<file path="config.mk">
export PLATFORM = ihp-sg13g2
export DESIGN_NAME = fetch_seq
export DESIGN_NICKNAME = d
export VERILOG_FILES = /design/src/rtl/fetch_seq.sv
export SDC_FILE = /design/constraint.sdc
export NUM_CORES = 1
export LEC_CHECK = 0
export ABC_AREA = 1
export BUFFER_PORTS_ARGS = -buffer_cell sg13g2_buf_4
export CORE_MARGIN = 25
export CORE_UTILIZATION = 35
export DETAILED_ROUTE_END_ITERATION = 7
export GPL_TIMING_DRIVEN = 0
export PLACE_DENSITY = 0.59
export SLEW_MARGIN = 20
export SYNTH_ARGS = -nofsm -noshare
export SYNTH_HDL_FRONTEND = slang
export SYNTH_SLANG_ARGS = --single-unit
</file>
<file path="constraint.sdc">
create_clock -name clk -period 2.8 [get_ports clk]
set_clock_uncertainty 0.05 [all_clocks]
set_input_delay 0.28 -clock clk [delete_from_list [all_inputs] [get_ports clk]]
set_output_delay 0.28 -clock clk [all_outputs]
set_load 0.02 [all_outputs]
</file>
<file path="src/rtl/fetch_seq.sv">
// Instruction fetch sequencer: reads the PC, fetches from instruction memory,
// and hands each instruction to decode. Optional MEMRD timeout: FETCH_SEQ_TIMEOUT_EN.
module fetch_seq (
  input  logic        clk,
  input  logic        rst,
  input  logic        fetch_en,
  output logic        re_PC,
  output logic        wr_PC,
  output logic        PCinc,
  output logic [17:0] PCin,
  input  logic [17:0] PCout,
  output logic        mem_rd,
  output logic [17:0] mem_addr,
  input  logic        mem_ack,
  input  logic [17:0] mem_data,
  output logic [17:0] instr,
  output logic        instr_valid,
  input  logic        instr_ready,
  input  logic        br_req,
  input  logic [17:0] br_target,
  output logic        busy,
`ifdef FETCH_SEQ_TIMEOUT_EN
  output logic        fetch_err,
`endif
  output logic [2:0]  state_dbg
);

  localparam logic [2:0] IDLE   = 3'd0;
  localparam logic [2:0] READPC = 3'd1;
  localparam logic [2:0] WAITPC = 3'd2;
  localparam logic [2:0] MEMRD  = 3'd3;
  localparam logic [2:0] HOLD   = 3'd4;
  localparam logic [2:0] INC    = 3'd5;
  localparam logic [2:0] BRANCH = 3'd6;

  logic [2:0]  state_q, state_d;
  logic        pend_q;
  logic [17:0] tgt_q;
  logic [17:0] addr_q;
  logic [17:0] instr_q;
  logic        br_pend;
  logic        tmo;

  // A request arriving this cycle counts as pending for this cycle's decision.
  assign br_pend = pend_q | br_req;

`ifdef FETCH_SEQ_TIMEOUT_EN
  logic [7:0] cnt_q;

  always_ff @(posedge clk or negedge rst) begin
    if (!rst)                 cnt_q <= 8'd0;
    else if (state_q == MEMRD) cnt_q <= cnt_q + 8'd1;
    else                      cnt_q <= 8'd0;
  end

  // 255 MEMRD cycles have elapsed without an acknowledge.
  assign tmo       = (state_q == MEMRD) && (cnt_q == 8'hFF);
  assign fetch_err = tmo;
`else
  assign tmo = 1'b0;
`endif

  always_comb begin
    state_d = state_q;
    case (state_q)
      IDLE:   if (fetch_en) state_d = READPC;
      READPC: state_d = WAITPC;
      WAITPC: state_d = br_pend ? BRANCH : MEMRD;
      MEMRD: begin
        if (tmo)          state_d = br_pend ? BRANCH : READPC;
        else if (mem_ack) state_d = br_pend ? BRANCH : HOLD;
      end
      // Handshake: a transfer happens on any edge where instr_valid & instr_ready;
      // instr_valid never drops before that except when a redirect discards it.
      HOLD: begin
        if (br_pend)          state_d = BRANCH;
        else if (instr_ready) state_d = INC;
      end
      INC: begin
        if (br_pend)        state_d = BRANCH;
        else if (fetch_en)  state_d = READPC;
        else                state_d = IDLE;
      end
      BRANCH:  state_d = br_req ? BRANCH : READPC;
      default: state_d = IDLE;
    endcase
  end

  always_ff @(posedge clk or negedge rst) begin
    if (!rst) begin
      state_q <= IDLE;
      pend_q  <= 1'b0;
      tgt_q   <= 18'd0;
      addr_q  <= 18'd0;
      instr_q <= 18'd0;
    end else begin
      state_q <= state_d;
      if (br_req) begin
        pend_q <= 1'b1;
        tgt_q  <= br_target;
      end else if (state_q == BRANCH) begin
        pend_q <= 1'b0;
      end
      if (state_q == WAITPC) addr_q <= PCout;
      if (state_q == MEMRD && mem_ack && !br_pend && !tmo) instr_q <= mem_data;
    end
  end

  assign re_PC       = (state_q == READPC);
  assign wr_PC       = (state_q == BRANCH);
  assign PCinc       = (state_q == INC);
  assign PCin        = tgt_q;
  assign mem_rd      = (state_q == MEMRD) && !tmo;
  assign mem_addr    = addr_q;
  assign instr       = instr_q;
  assign instr_valid = (state_q == HOLD);
  assign busy        = (state_q != IDLE);
  assign state_dbg   = state_q;

endmodule

</file>
Yosys cells after proc, flatten, opt, wreduce, memory -nomap -nowiden. Index checks and enable logic that the tools add are counted. Widths: inputs -> output; s select.

Bitwise logic cells: 1. Divide/modulo/power cells: 0. Reductions and logical operators: 7. Multipliers: 0. $lt $le $gt $ge: 0. Muxes and demuxes: 12. Add/sub/neg operators: 0. Shift-type cells: 0. Equal/unequal tests: 9.

Operators by type and width (number): $mux 3 (7); $pmux 3 s7 (1); $eq 3x3->1 const B (3); $eq 3x2->1 const B (2); $ne 2x2->1 const B (2); $eq 3x1->1 const B (1); $logic_not 3->1 (1); $mux 1 (3); $ne 3x1->1 const B (1); $reduce_and 3->1 (1); $reduce_bool 3->1 (1); $logic_and 1x1->1 (2); $mux 2 (1); $reduce_bool 2->1 (1); $logic_not 1->1 (1); $or 1x1->1 (1).

ROM bits: 0. Latch bits: 0. Bits in writable memories: 0. Register bits after elaboration: 58. Bits of input ports: 60. Output and inout bits: 63. Memories: 0. Word-level logic and storage cells: 34.

Depth between registers and ports, before layout. Gate-level depths: netlist (run 1).

Depth after elaboration: 4. Depth in mapped cells: 8. Depth with buffers taken out: 8.

Worst setup path before layout (run 1). Ideal clock, no wire load.

Path kind: reg2reg. From: reg state_q[2], in the netlist state_dbg[2]. To: reg state_q[1], in the netlist state_dbg[1]. Library setup time: 0.118 ns. Arrival time: 1.000 ns. Path buffers: 0. Slack: 1.632 ns. Cell stages (with the launch flop): 7. Clock period less this slack: 1.168 ns. Required time: 2.632 ns. Cell sequence: dfrbpq_1 > inv_4 > nor3_1 > nand3_1 > nand2_1 > nand2_1 > nor2b_1.

Longest elaborated chain between the ends: 3. Elaborated cells on any way between the ends: 12. Classes of those cells: eq/ne (9); mux (1); reduce/logical (2).

RTL lines: from (decl) (RTL line 36) `logic [2:0] state_q, state_d;`; from (signal assigned) (RTL line 97) `state_q <= state_d;`; $eq 3x3->1 *; named net instr_valid (RTL line 17) `output logic instr_valid,`; $ne 3x1->1 (no source line); $reduce_and 3->1 (no source line).

The timed path passes the listed nets; every way through them passes the cells marked *. A chain may end at the register's enable or synchronous reset.

Worst setup path after layout (run 1).
From: reg state_q[2], in the netlist state_dbg[2]. To: reg instr_q[12], in the netlist instr[12].

Longest elaborated chain between the ends: 3.

RTL lines: $eq 3x2->1 (RTL line 105) `if (state_q == MEMRD && mem_ack && !br_pend && !tmo) instr_q <= mem_data;`; $logic_and 1x1->1 (2 in series) (RTL line 105); to (signal assigned) (RTL line 105); to (decl) (RTL line 40) `logic [17:0] instr_q;`.

Every way passes these cells.

==> out/metrics.cfg, run 1 <==
[yosys]
ys_seq_area_share_pct = 66.0
synth_nets = 230
synth.largest_area_cell = dfrbpq_1
yosys_register_bits = 58
synth_area_leaders = dfrbpq_1 66%, mux2_1 23%, nand2_1 2.2%, nor2_1 1.9%, inv_1 1.3%
synth_cells = 170
syn_avg_cell_area_sq_um = 25.3
synth_warnings = 1
synth_top_area_share_pct = 66.0
synthesis.area_sq_mm = 0.00431
synth_cell_types = 17

[placement]
dpl.cell_count = 309
port_buffers = 122
place_congestion = 0.547
dp_hpwl_mm = 9.10

[routing]
ant_nets = 0
wire_per_inst_um = 32.5
drtPass1Iterations = 4
vias = 1720
drc_errors = 0
totalWireLength_mm = 10.8
drtIter0Drc = 57
avgViaCountPerCell = 5.18

[die]
die_area_sq_mm = 0.0259
fp.dieH_um = 161
initial_core_util_pct = 36.9
nWellTaps = 0
fp-row-count = 28
die_w_um = 161
coreArea_sq_mm = 0.0117
ioPinCount = 123

[sta]
finalSetupViolCount = 0
min_period_ns = 1.53
rsz0062_at_grt = false
drv_slew = 0
fmax_mhz = 655
hold_viol = 0
tns_ns = 0
finalCritPeriodShare_pct = 54.5
maxSlewHeadroom_pct = 90.1
max_slew.worst_pin.slew_ns = 0.248
drv_fanout = 1

[clock_network]
cts.sinks = 58
insertion_delay_ns = 0.32
cts_buffer_depth = 2
clk_pin_slew_ns = 0.03
cts_tree = built
cts_setup_buffers = 0
htree_levels = 4
postCtsHoldBufs = 0
cts-resized-gates = 0
cts_made_buffers = 17
clock-root-buffer = buf_4

[critical_path]
crit_path_cell_trace = inv_4 > nand3_1 > inv_2 > nand3_1 > buf_4 > buf_1 > buf_8 > buf_1 > mux2_1
worstSetupEndpoint = instr[12]
critPathArrivalTime_ns = 1.68
worstPathMaxFanout = 8
regToRegSetupSlack_ns = 1.27
r2r-end = instr[12]
crit_path_end_kind = flip-flop
crit_start = state_dbg[2]
cp_slowest_cell = dfrbpq_1
max_stage_delay_ns = 0.26
worst_setup_path_start_kind = flip-flop
r2r_cells = 9
crit_required_ns = 2.96
path_class = reg2reg
rr_startpoint = state_dbg[2]

[global_route]
grt_pass1_vias = 2024
grt_first_pass_wirelength_mm = 15.7
grt_start_max_net_pins = 17
grt_antenna_before_repair = 0
grt_usage_pct = 5.86
grt_remaining_overflow = 0

[pwr]
seqPwrFrac_pct = 48.7
pwr-share-clk_pct = 20.2
power_leakage_uw = 0.378
peakVddDrop_uv = 4610
switchingPower_uw = 813
p_int_uw = 2540
p_sw_share_pct = 24.3
power_density_mw_per_mm2 = 506
comb_power_share_pct = 31.1

[layout]
final_common_cell = buf_4
num-fill-cells = 612
layout_common_cells = 125 x buf_4, 58 x dfrbpq_1, 54 x mux2_1
layoutNonFillerInstCount = 332
drive_above_1_share_pct = 44.3
layout.nets = 388
insertedDiodeCount = 0
syn2layout_area_growth_pct = 53.8

[outcome]
violations = fanout limit
status = finished, violations left

[job]
maxCapViolCount = 0

[worst_hold_path]
hold_path.class = in2reg

==> synthesized netlist by cell type, drive strengths merged <==
library cell  count
inv              12
nor3              2
nor2b             4
nand2            13
nor2             12
buf               6
dfrbpq           58
nand3             6
mux2             54
nand2b            1
o21ai             2
==> per-layer routing <==
layer | wire, um | share of wire, % | vias to the layer above | global-route usage (%)
Metal1 | - | - | 950 | -
Metal2 | 6420 | 60 | 768 | 15.4
Metal3 | 4360 | 40 | 2 | 8.75
Metal4 | 2 | 0.019 | 0 | 0
Metal5 | 0 | 0 | - | 0
==> worst max-delay path, delay by kind of cell (launching register included) <==
family	cells	cell delay, ns
mux	1	0.22
buf+inv	6	0.76
flops	1	0.26
simple gates	2	0.11
==> worst min-delay path by stage <==
stage | startpoint | slack [ns] | depth (start not counted) | end
finish | br_target[16] | 0.09 | 2 | PCin[16]
global route | br_target[17] | 0.07 | 2 | PCin[17]
CTS | br_target[11] | 0.08 | 2 | PCin[11]
detailed placement | PCin[4] | 0.26 | 1 | PCin[4]
global placement | instr[9] | 0.26 | 1 | instr[9]
floorplan | pend_q | 0.28 | 2 | pend_q
==> area by class of cell <==
class                   instances  area, sq um  area share, %
repair buffers                139         1890           28.6
flip-flops and latches         58         2840           42.9
clock buffers                  17          392           5.91
inverters                      12         72.6           1.10
multi-input cells              94         1300           19.6
plain buffers                   6         92.5           1.40
clock inverters                 6         32.7          0.493
==> sequential cells by signal, indices dropped and copies added, names as in the netlist <==
| signal | flops |
|---|---|
| instr | 18 |
| PCin | 18 |
| state_dbg | 3 |
| pend_q | 1 |
| mem_addr | 18 |
==> cells by family (layout without fill, tap and decap cells) <==
logic type,count (synthesis),in the layout,share of synthesized area (%)
AO/OA/AOI/OAI,2,2,0.421
AND/OR/NAND/NOR,38,38,7.03
flip-flops,58,58,66.0
buffers and inverters,18,180,3.83
multiplexers,54,54,22.7
==> per-stage QoR <==
stage                     power [uW]  area (sq um)  setup slack [ns]  hold slack [ns]  utilization, %
after detailed placement        2710          6200              1.24            0.262            53.1
final                           3350          6630              1.27           0.0938            56.7
after global routing            3520          6630              1.12           0.0677            56.7
after global placement          2690          6080              1.60            0.261            52.0
after floorplan                 2150          4310              1.63            0.277               -
after CTS                       3400          6630              1.23           0.0806            56.7
==> power groups by stage <==
stage	combinational (uW)	sequential, uW	clock (uW)
after floorplan	368	1780	0
after global placement	1050	1640	0
after detailed placement	1070	1650	0
after CTS	1070	1640	691
after global routing	1130	1660	732
final	1040	1630	676
(Power assumes the default switching activity.)
==> run 2: changes to the inputs <==
--- a/config.mk
+++ b/config.mk
@@ -5,13 +5,13 @@
 export SDC_FILE = /design/constraint.sdc
 export NUM_CORES = 1
 export LEC_CHECK = 0
-export ABC_AREA = 1
+export ABC_AREA = 0
 export BUFFER_PORTS_ARGS = -buffer_cell sg13g2_buf_4
 export CORE_MARGIN = 25
 export CORE_UTILIZATION = 35
 export DETAILED_ROUTE_END_ITERATION = 7
 export GPL_TIMING_DRIVEN = 0
-export PLACE_DENSITY = 0.59
+export PLACE_DENSITY = 0.61
 export SLEW_MARGIN = 20
 export SYNTH_ARGS = -nofsm -noshare
 export SYNTH_HDL_FRONTEND = slang
==> constraint.sdc (replaced) <==
create_clock -name clk -period 1.3 [get_ports clk]
set_clock_uncertainty 0.05 [all_clocks]
set_input_delay 0.13 -clock clk [delete_from_list [all_inputs] [get_ports clk]]
set_output_delay 0.13 -clock clk [all_outputs]
set_load 0.02 [all_outputs]
==> out/metrics.cfg, run 2 <==
[die]
ioPinCount = 123  ; unchanged
coreArea_sq_mm = 0.0121  ; was 0.0117 sq mm
initial_core_util_pct = 35.8  ; was 36.9%
fp.dieH_um = 161  ; about the same
nWellTaps = 0  ; unchanged
die_area_sq_mm = 0.0260  ; was 0.0259 sq mm
die_w_um = 161  ; about the same
fp-row-count = 29  ; was 28

[yosys]
yosys_register_bits = 58  ; unchanged
synth_cells = 160  ; was 170
synth_top_area_share_pct = 65.6  ; was 66.0%
yosys.area_share.simple_pct = 5.40  ; was 7.03%
synth_comb_area_leader = multiplexers  ; unchanged
synthMuxAreaShare_pct = 22.9  ; was 22.7%
synth_common_cells = 58 x dfrbpq_1, 46 x mux2_1, 8 x mux2_2  ; was 58 x dfrbpq_1, 54 x mux2_1, 13 x nand2_1
synth.largest_area_cell = dfrbpq_1  ; unchanged
yosysMostFrequentCell = dfrbpq_1  ; unchanged
synth_xor_area_share_pct = 0  ; unchanged
synth_cell_types = 24  ; was 17
synth_warnings = 1  ; unchanged
synth_nets = 220  ; was 230
synth-compound-area-share_pct = 2.59  ; was 0.421%
synth_area_leaders = dfrbpq_1 66%, mux2_1 19%, mux2_2 3.7%, buf_8 1.1%, a21oi_1 1.0%  ; was dfrbpq_1 66%, mux2_1 23%, nand2_1 2.2%, nor2_1 1.9%, inv_1 1.3%
synthesis.area_sq_mm = 0.00433  ; was 0.00431 sq mm
synthFlopType = dfrbpq_1  ; unchanged
ys_seq_area_share_pct = 65.6  ; was 66.0%
syn_avg_cell_area_sq_um = 27.1  ; was 25.3 sq um

[routing]
drtPass1Iterations = 4  ; unchanged
vias = 1976  ; was 1,720
drtIter0Drc = 69  ; was 57
dr_wl_metal4_um = 16  ; was 2 um
wl_metal3_mm = 5.43  ; was 4.36 mm
wire_per_inst_um = 31.3  ; was 32.5 um
avgViaCountPerCell = 5.13  ; was 5.18
wl_metal2_mm = 6.62  ; was 6.42 mm
totalWireLength_mm = 12.1  ; was 10.8 mm
drc_errors = 0  ; unchanged
ant_nets = 0  ; unchanged

[clock_network]
cts.sinks = 58  ; unchanged
cts_buffer_depth = 2  ; unchanged
htree_levels = 4  ; unchanged
cts_made_buffers = 17  ; unchanged
clock-root-buffer = buf_4  ; unchanged
cts_tree = built  ; unchanged
insertion_delay_ns = 0.32  ; about the same
clk_pin_slew_ns = 0.03  ; about the same

[pwr]
power_density_mw_per_mm2 = 902  ; was 506 mW/mm^2
power_leakage_uw = 0.358  ; was 0.378 uW
peakVddDrop_uv = 11800  ; was 4610 uV

[layout]
syn2layout_area_growth_pct = 79.9  ; was 53.8%
layout_common_cells = 125 x buf_4, 56 x dfrbpq_1, 55 x dlygate4sd3_1  ; was 125 x buf_4, 58 x dfrbpq_1, 54 x mux2_1
final_area_sq_mm = 0.00779  ; was 0.00663 sq mm
layout.nets = 441  ; was 388
final_common_cell = buf_4  ; unchanged
layoutNonFillerInstCount = 385  ; was 332
drive_above_1_share_pct = 43.6  ; was 44.3%
insertedDiodeCount = 0  ; unchanged

[critical_path]
cp_top_family = buffers and inverters  ; unchanged
crit_top_cell = buf_16
max_stage_delay_ns = 0.19  ; was 0.26 ns
worst_setup_path_start_kind = flip-flop  ; unchanged
cp_slowest_cell = dfrbpq_2  ; was dfrbpq_1
crit_path_cell_trace = buf_8 > buf_16 > nor2b_2 > and2_2 > and3_1 > buf_8 > buf_16 > buf_16 > buf_16 > mux2_1  ; was inv_4 > nand3_1 > inv_2 > nand3_1 > buf_4 > buf_1 > buf_8 > buf_1 > mux2_1
crit_path_end_kind = flip-flop  ; unchanged
crit_buf_inv = 6  ; unchanged
crit_required_ns = 1.46  ; was 2.96 ns
critPathArrivalTime_ns = 1.41  ; was 1.68 ns
path_class = reg2reg  ; unchanged
worstPathMaxFanout = 8  ; unchanged

[placement]
postPlaceCellArea_sq_mm = 0.00624  ; was 0.00620 sq mm
dpl.cell_count = 301  ; was 309
place_congestion = 0.574  ; was 0.547
port_buffers = 122  ; unchanged
dp_hpwl_mm = 9.01  ; was 9.10 mm

[sta]
finalSetupViolCount = 0  ; unchanged
min_period_ns = 1.25  ; was 1.53 ns
fmax_mhz = 798  ; was 655 MHz
maxSlewHeadroom_pct = 90.5  ; was 90.1%
finalCritPeriodShare_pct = 96.4  ; was 54.5%
hold_viol = 0  ; unchanged
drv_fanout = 1  ; unchanged
drv_slew = 0  ; unchanged
max_slew.worst_pin.slew_ns = 0.238  ; was 0.248 ns

[global_route]
grt_usage_pct = 6.45  ; was 5.86%
grt_pass1_vias = 2246  ; was 2,024
grt_antenna_before_repair = 0  ; unchanged
grt_remaining_overflow = 0  ; unchanged
grt_first_pass_wirelength_mm = 17.7  ; was 15.7 mm
grt_start_max_net_pins = 17  ; unchanged

[outcome]
status = finished, violations left  ; unchanged
violations = fanout limit  ; unchanged

[job]
maxCapViolCount = 0  ; unchanged

[worst_hold_path]
hold_path.class = in2reg  ; unchanged

run 2: cell types whose count changed after synthesis, sizes merged, moves of 3 or more:
cell	previous run	this run
a21oi	0	5
and2	0	4
buf	6	9
inv	12	1
nand2	13	5
nand3	6	1
nor2	12	5
o21ai	2	5
run 2: logic make-up (layout without fill, tap and decap cells):
| kind of cell | count (synthesis) | after routing |
|---|---|---|
| DFF | 58 | 58 |
| and+or+nand+nor | 26 | 26 |
| AOI/OAI and AO/OA | 12 | 12 |
| buffers and inverters | 10 | 235 |
| muxes | 54 | 54 |
run 2: worst paths after layout:
kind | startpoint | end | slack, ns | depth (start not counted)
max in group asynchronous | rst | instr[13] | 0.32 | 5
max reg2reg | state_dbg[2] | instr[8] | 0.05 | 10
max | state_dbg[2] | instr[8] | 0.05 | 10
min in group asynchronous | rst | state_dbg[1] | 0.24 | 3
min | br_req | state_dbg[2] | 0.02 | 4
min reg2reg | instr[15] | instr[15] | 0.27 | 1
run 2: layer usage:
layer	share of wire [%]	up-vias	GRT usage (%)
Metal1	-	1059	-
Metal2	55	907	16.0
Metal3	45	10	10.4
Metal4	0.13	0	0
Metal5	0	-	0
run 2: layout make-up:
cell class / count / area, sq um
sequential: 58 / 2840
buffer: 9 / 145
clock buffer: 17 / 392
fill: 570 / 4310
timing repair buffer: 202 / 3020
clock inverter: 6 / 32.7
inverter: 1 / 5.44
multi-input combinational: 92 / 1350
run 2: worst reg2reg max path, delay by kind of cell (launching register included):
kind          cells  stage delay, ns
buf+inv           6            0.44
flops             1            0.19
simple gates      3            0.30
mux               1            0.16
run 2: repair_timing:
item                                    CTS  global route
pin swaps                                 1             1
endpoints found under the setup margin   30            21
setup buffers                             2             4
hold buffers                             55             0
gates resized for setup                  17             9
endpoints found under the hold margin    55             0
run 2: metrics by stage:
stage	utilization (%)	setup TNS [ns]	setup slack [ns]	power, uW	hold WS, ns
after floorplan	-	0	0.146	4280	0.177
after global placement	50.4	0	0.177	5250	0.261
after detailed placement	51.6	-9.33	-0.520	5310	0.262
after CTS	63.3	0	0.00831	6960	0.0164
after global routing	64.4	-0.0187	-0.00851	7350	0.0192
final	64.4	0	0.0473	7030	0.0243
run 2: where the power goes:
part           internal (uW)  switching, uW
logic                   1350            955
clock network            938            507
registers               3090            191
==> run 3: changes to the inputs <==
--- a/config.mk
+++ b/config.mk
@@ -12,6 +12,7 @@
 export DETAILED_ROUTE_END_ITERATION = 7
 export GPL_TIMING_DRIVEN = 0
 export PLACE_DENSITY = 0.61
+export REMOVE_ABC_BUFFERS = 1
 export SLEW_MARGIN = 20
 export SYNTH_ARGS = -nofsm -noshare
 export SYNTH_HDL_FRONTEND = slang
==> out/metrics.cfg, run 3 (synthesis results as in run 2) <==
[layout]
layout.nets = 431  ; was 441
num-fill-cells = 569  ; was 570
seqCellArea_sq_mm = 0.00284  ; about the same
multi_input_area_sq_mm = 0.00136  ; was 0.00135 sq mm
syn2layout_area_growth_pct = 74.2  ; was 79.9%
final_common_cell = buf_4  ; unchanged
insertedDiodeCount = 0  ; unchanged
layout_common_cells = 124 x buf_4, 57 x dfrbpq_1, 55 x dlygate4sd3_1  ; was 125 x buf_4, 56 x dfrbpq_1, 55 x dlygate4sd3_1
drive_above_1_share_pct = 43.2  ; was 43.6%
final_util_pct = 62.4  ; was 64.4%
final_area_sq_mm = 0.00755  ; was 0.00779 sq mm

[routing]
wire_per_inst_um = 33.1  ; was 31.3 um
drc_errors = 0  ; unchanged
avgViaCountPerCell = 5.30  ; was 5.13
totalWireLength_mm = 12.4  ; was 12.1 mm
ant_nets = 0  ; unchanged
vias = 1988  ; was 1,976
drtIter0Drc = 148  ; was 69
drtPass1Iterations = 4  ; unchanged

[die]
die_w_um = 161  ; unchanged
fp.dieH_um = 161  ; unchanged
ioPinCount = 123  ; unchanged
nWellTaps = 0  ; unchanged
coreArea_sq_mm = 0.0121  ; unchanged
initial_core_util_pct = 35.8  ; unchanged
die_area_sq_mm = 0.0260  ; unchanged
fp-row-count = 29  ; unchanged

[clock_network]
clock-root-buffer = buf_4  ; unchanged
insertion_delay_ns = 0.33  ; was 0.32 ns
cts_tree = built  ; unchanged
htree_levels = 4  ; unchanged
clk_pin_slew_ns = 0.03  ; about the same
cts.sinks = 58  ; unchanged
cts_buffer_depth = 2  ; unchanged
cts_made_buffers = 17  ; unchanged

[worst_hold_path]
hold_path.class = in2reg  ; unchanged

[placement]
port_buffers = 122  ; unchanged
dp_hpwl_mm = 9.12  ; was 9.01 mm
place_congestion = 0.540  ; was 0.574
dpl_worst_slack_ns = -0.705  ; was -0.520 ns
postPlaceCellArea_sq_mm = 0.00612  ; was 0.00624 sq mm

[job]
maxCapViolCount = 0  ; unchanged

[critical_path]
path_class = reg2out  ; was reg2reg
worstPathMaxFanout = 8  ; unchanged
critPathArrivalTime_ns = 1.03  ; was 1.41 ns
crit_path_end_kind = output port  ; was flip-flop
crit_required_ns = 1.12  ; was 1.46 ns
worst_setup_path_start_kind = flip-flop  ; unchanged

[global_route]
grt_start_max_net_pins = 17  ; unchanged
grt_remaining_overflow = 0  ; unchanged
grt_antenna_before_repair = 0  ; unchanged
grt_pass1_vias = 2163  ; was 2,246
grt_usage_pct = 6.71  ; was 6.45%
grt_first_pass_wirelength_mm = 18.0  ; was 17.7 mm

[sta]
fmax_mhz = 828  ; was 798 MHz
fin_hold_ws_ns = 0.0213  ; was 0.0243 ns
max_slew.worst_pin.slew_ns = 0.257  ; was 0.238 ns
rsz0062_at_grt = false
finalCritPeriodShare_pct = 92.9  ; was 96.4%
layout_setup_ws_ns = 0.0923  ; was 0.0473 ns
drv_fanout = 1  ; unchanged
min_period_ns = 1.21  ; was 1.25 ns
drv_slew = 0  ; unchanged
finalSetupViolCount = 0  ; unchanged
hold_viol = 0  ; unchanged
maxSlewHeadroom_pct = 89.7  ; was 90.5%

[pwr]
power_leakage_uw = 0.372  ; was 0.358 uW
power_density_mw_per_mm2 = 913  ; was 902 mW/mm^2
peakVddDrop_uv = 15200  ; was 11,800 uV
power_uw = 6890  ; was 7030 uW

[outcome]
status = finished, violations left  ; unchanged
violations = fanout limit  ; unchanged

[run 3: changes by cell type in the layout (fill, tap and decap cells not counted), sizes merged]
cell	change
buf	-10
[run 3: final cells by class]
class / count / share of cell area [%]
Timing Repair Buffer: 201 / 38.7
Multi-Input combinational cell: 92 / 18.0
Clock inverter: 6 / 0.433
Inverter: 1 / 0.0721
Sequential cell: 58 / 37.7
Clock buffer: 17 / 5.19
[run 3: path summary, 6_finish.rpt]
path | start | end | cells past startpoint | slack (ns)
max | state_dbg[2] | instr_valid | 4 | 0.09
min | mem_ack | state_dbg[1] | 4 | 0.02
max reg2reg | state_dbg[0] | instr[3] | 7 | 0.10
min reg2reg | PCin[16] | PCin[16] | 1 | 0.27
max in group asynchronous | rst | mem_addr[11] | 5 | 0.30
min in group asynchronous | rst | instr[3] | 2 | 0.09
[run 3: per-stage QoR]
step           instances  TNS [ns]
2_1_floorplan        151     -2.45
3_3_place_gp         273     -7.07
3_5_place_dp         295    -11.44
4_1_cts              373   -0.0960
5_1_grt              375         0
6_report             375         0
[run 3: power by group]
part | internal, uW | switching (uW)
Clock | 939 | 540
Sequential | 3080 | 182
Combinational | 1230 | 911
[run 3: per-layer routing]
metal	vias to the layer above	share of wire [%]	wire length, um	global-route usage (%)
Metal5	-	0	0	0
Metal4	0	2.5	305	0.279
Metal3	41	35	4290	8.33
Metal1	1035	-	-	-
Metal2	912	63	7830	19.6
[run 3: critical path: stages (launching register included)]
cell and delay (ns):
dfrbpq_1 0.22, buf_8 0.10, nor2b_2 0.12, nor2b_2 0.14
buf_4 0.12
[run 3: what timing repair did]
item | CTS | global route
pin swaps | 1 | 0
hold buffers | 55 | 0
gates resized for setup | 14 | 7
endpoints found under the hold margin | 55 | 0
setup buffers | 1 | 2
setup endpoints to repair | 38 | 23
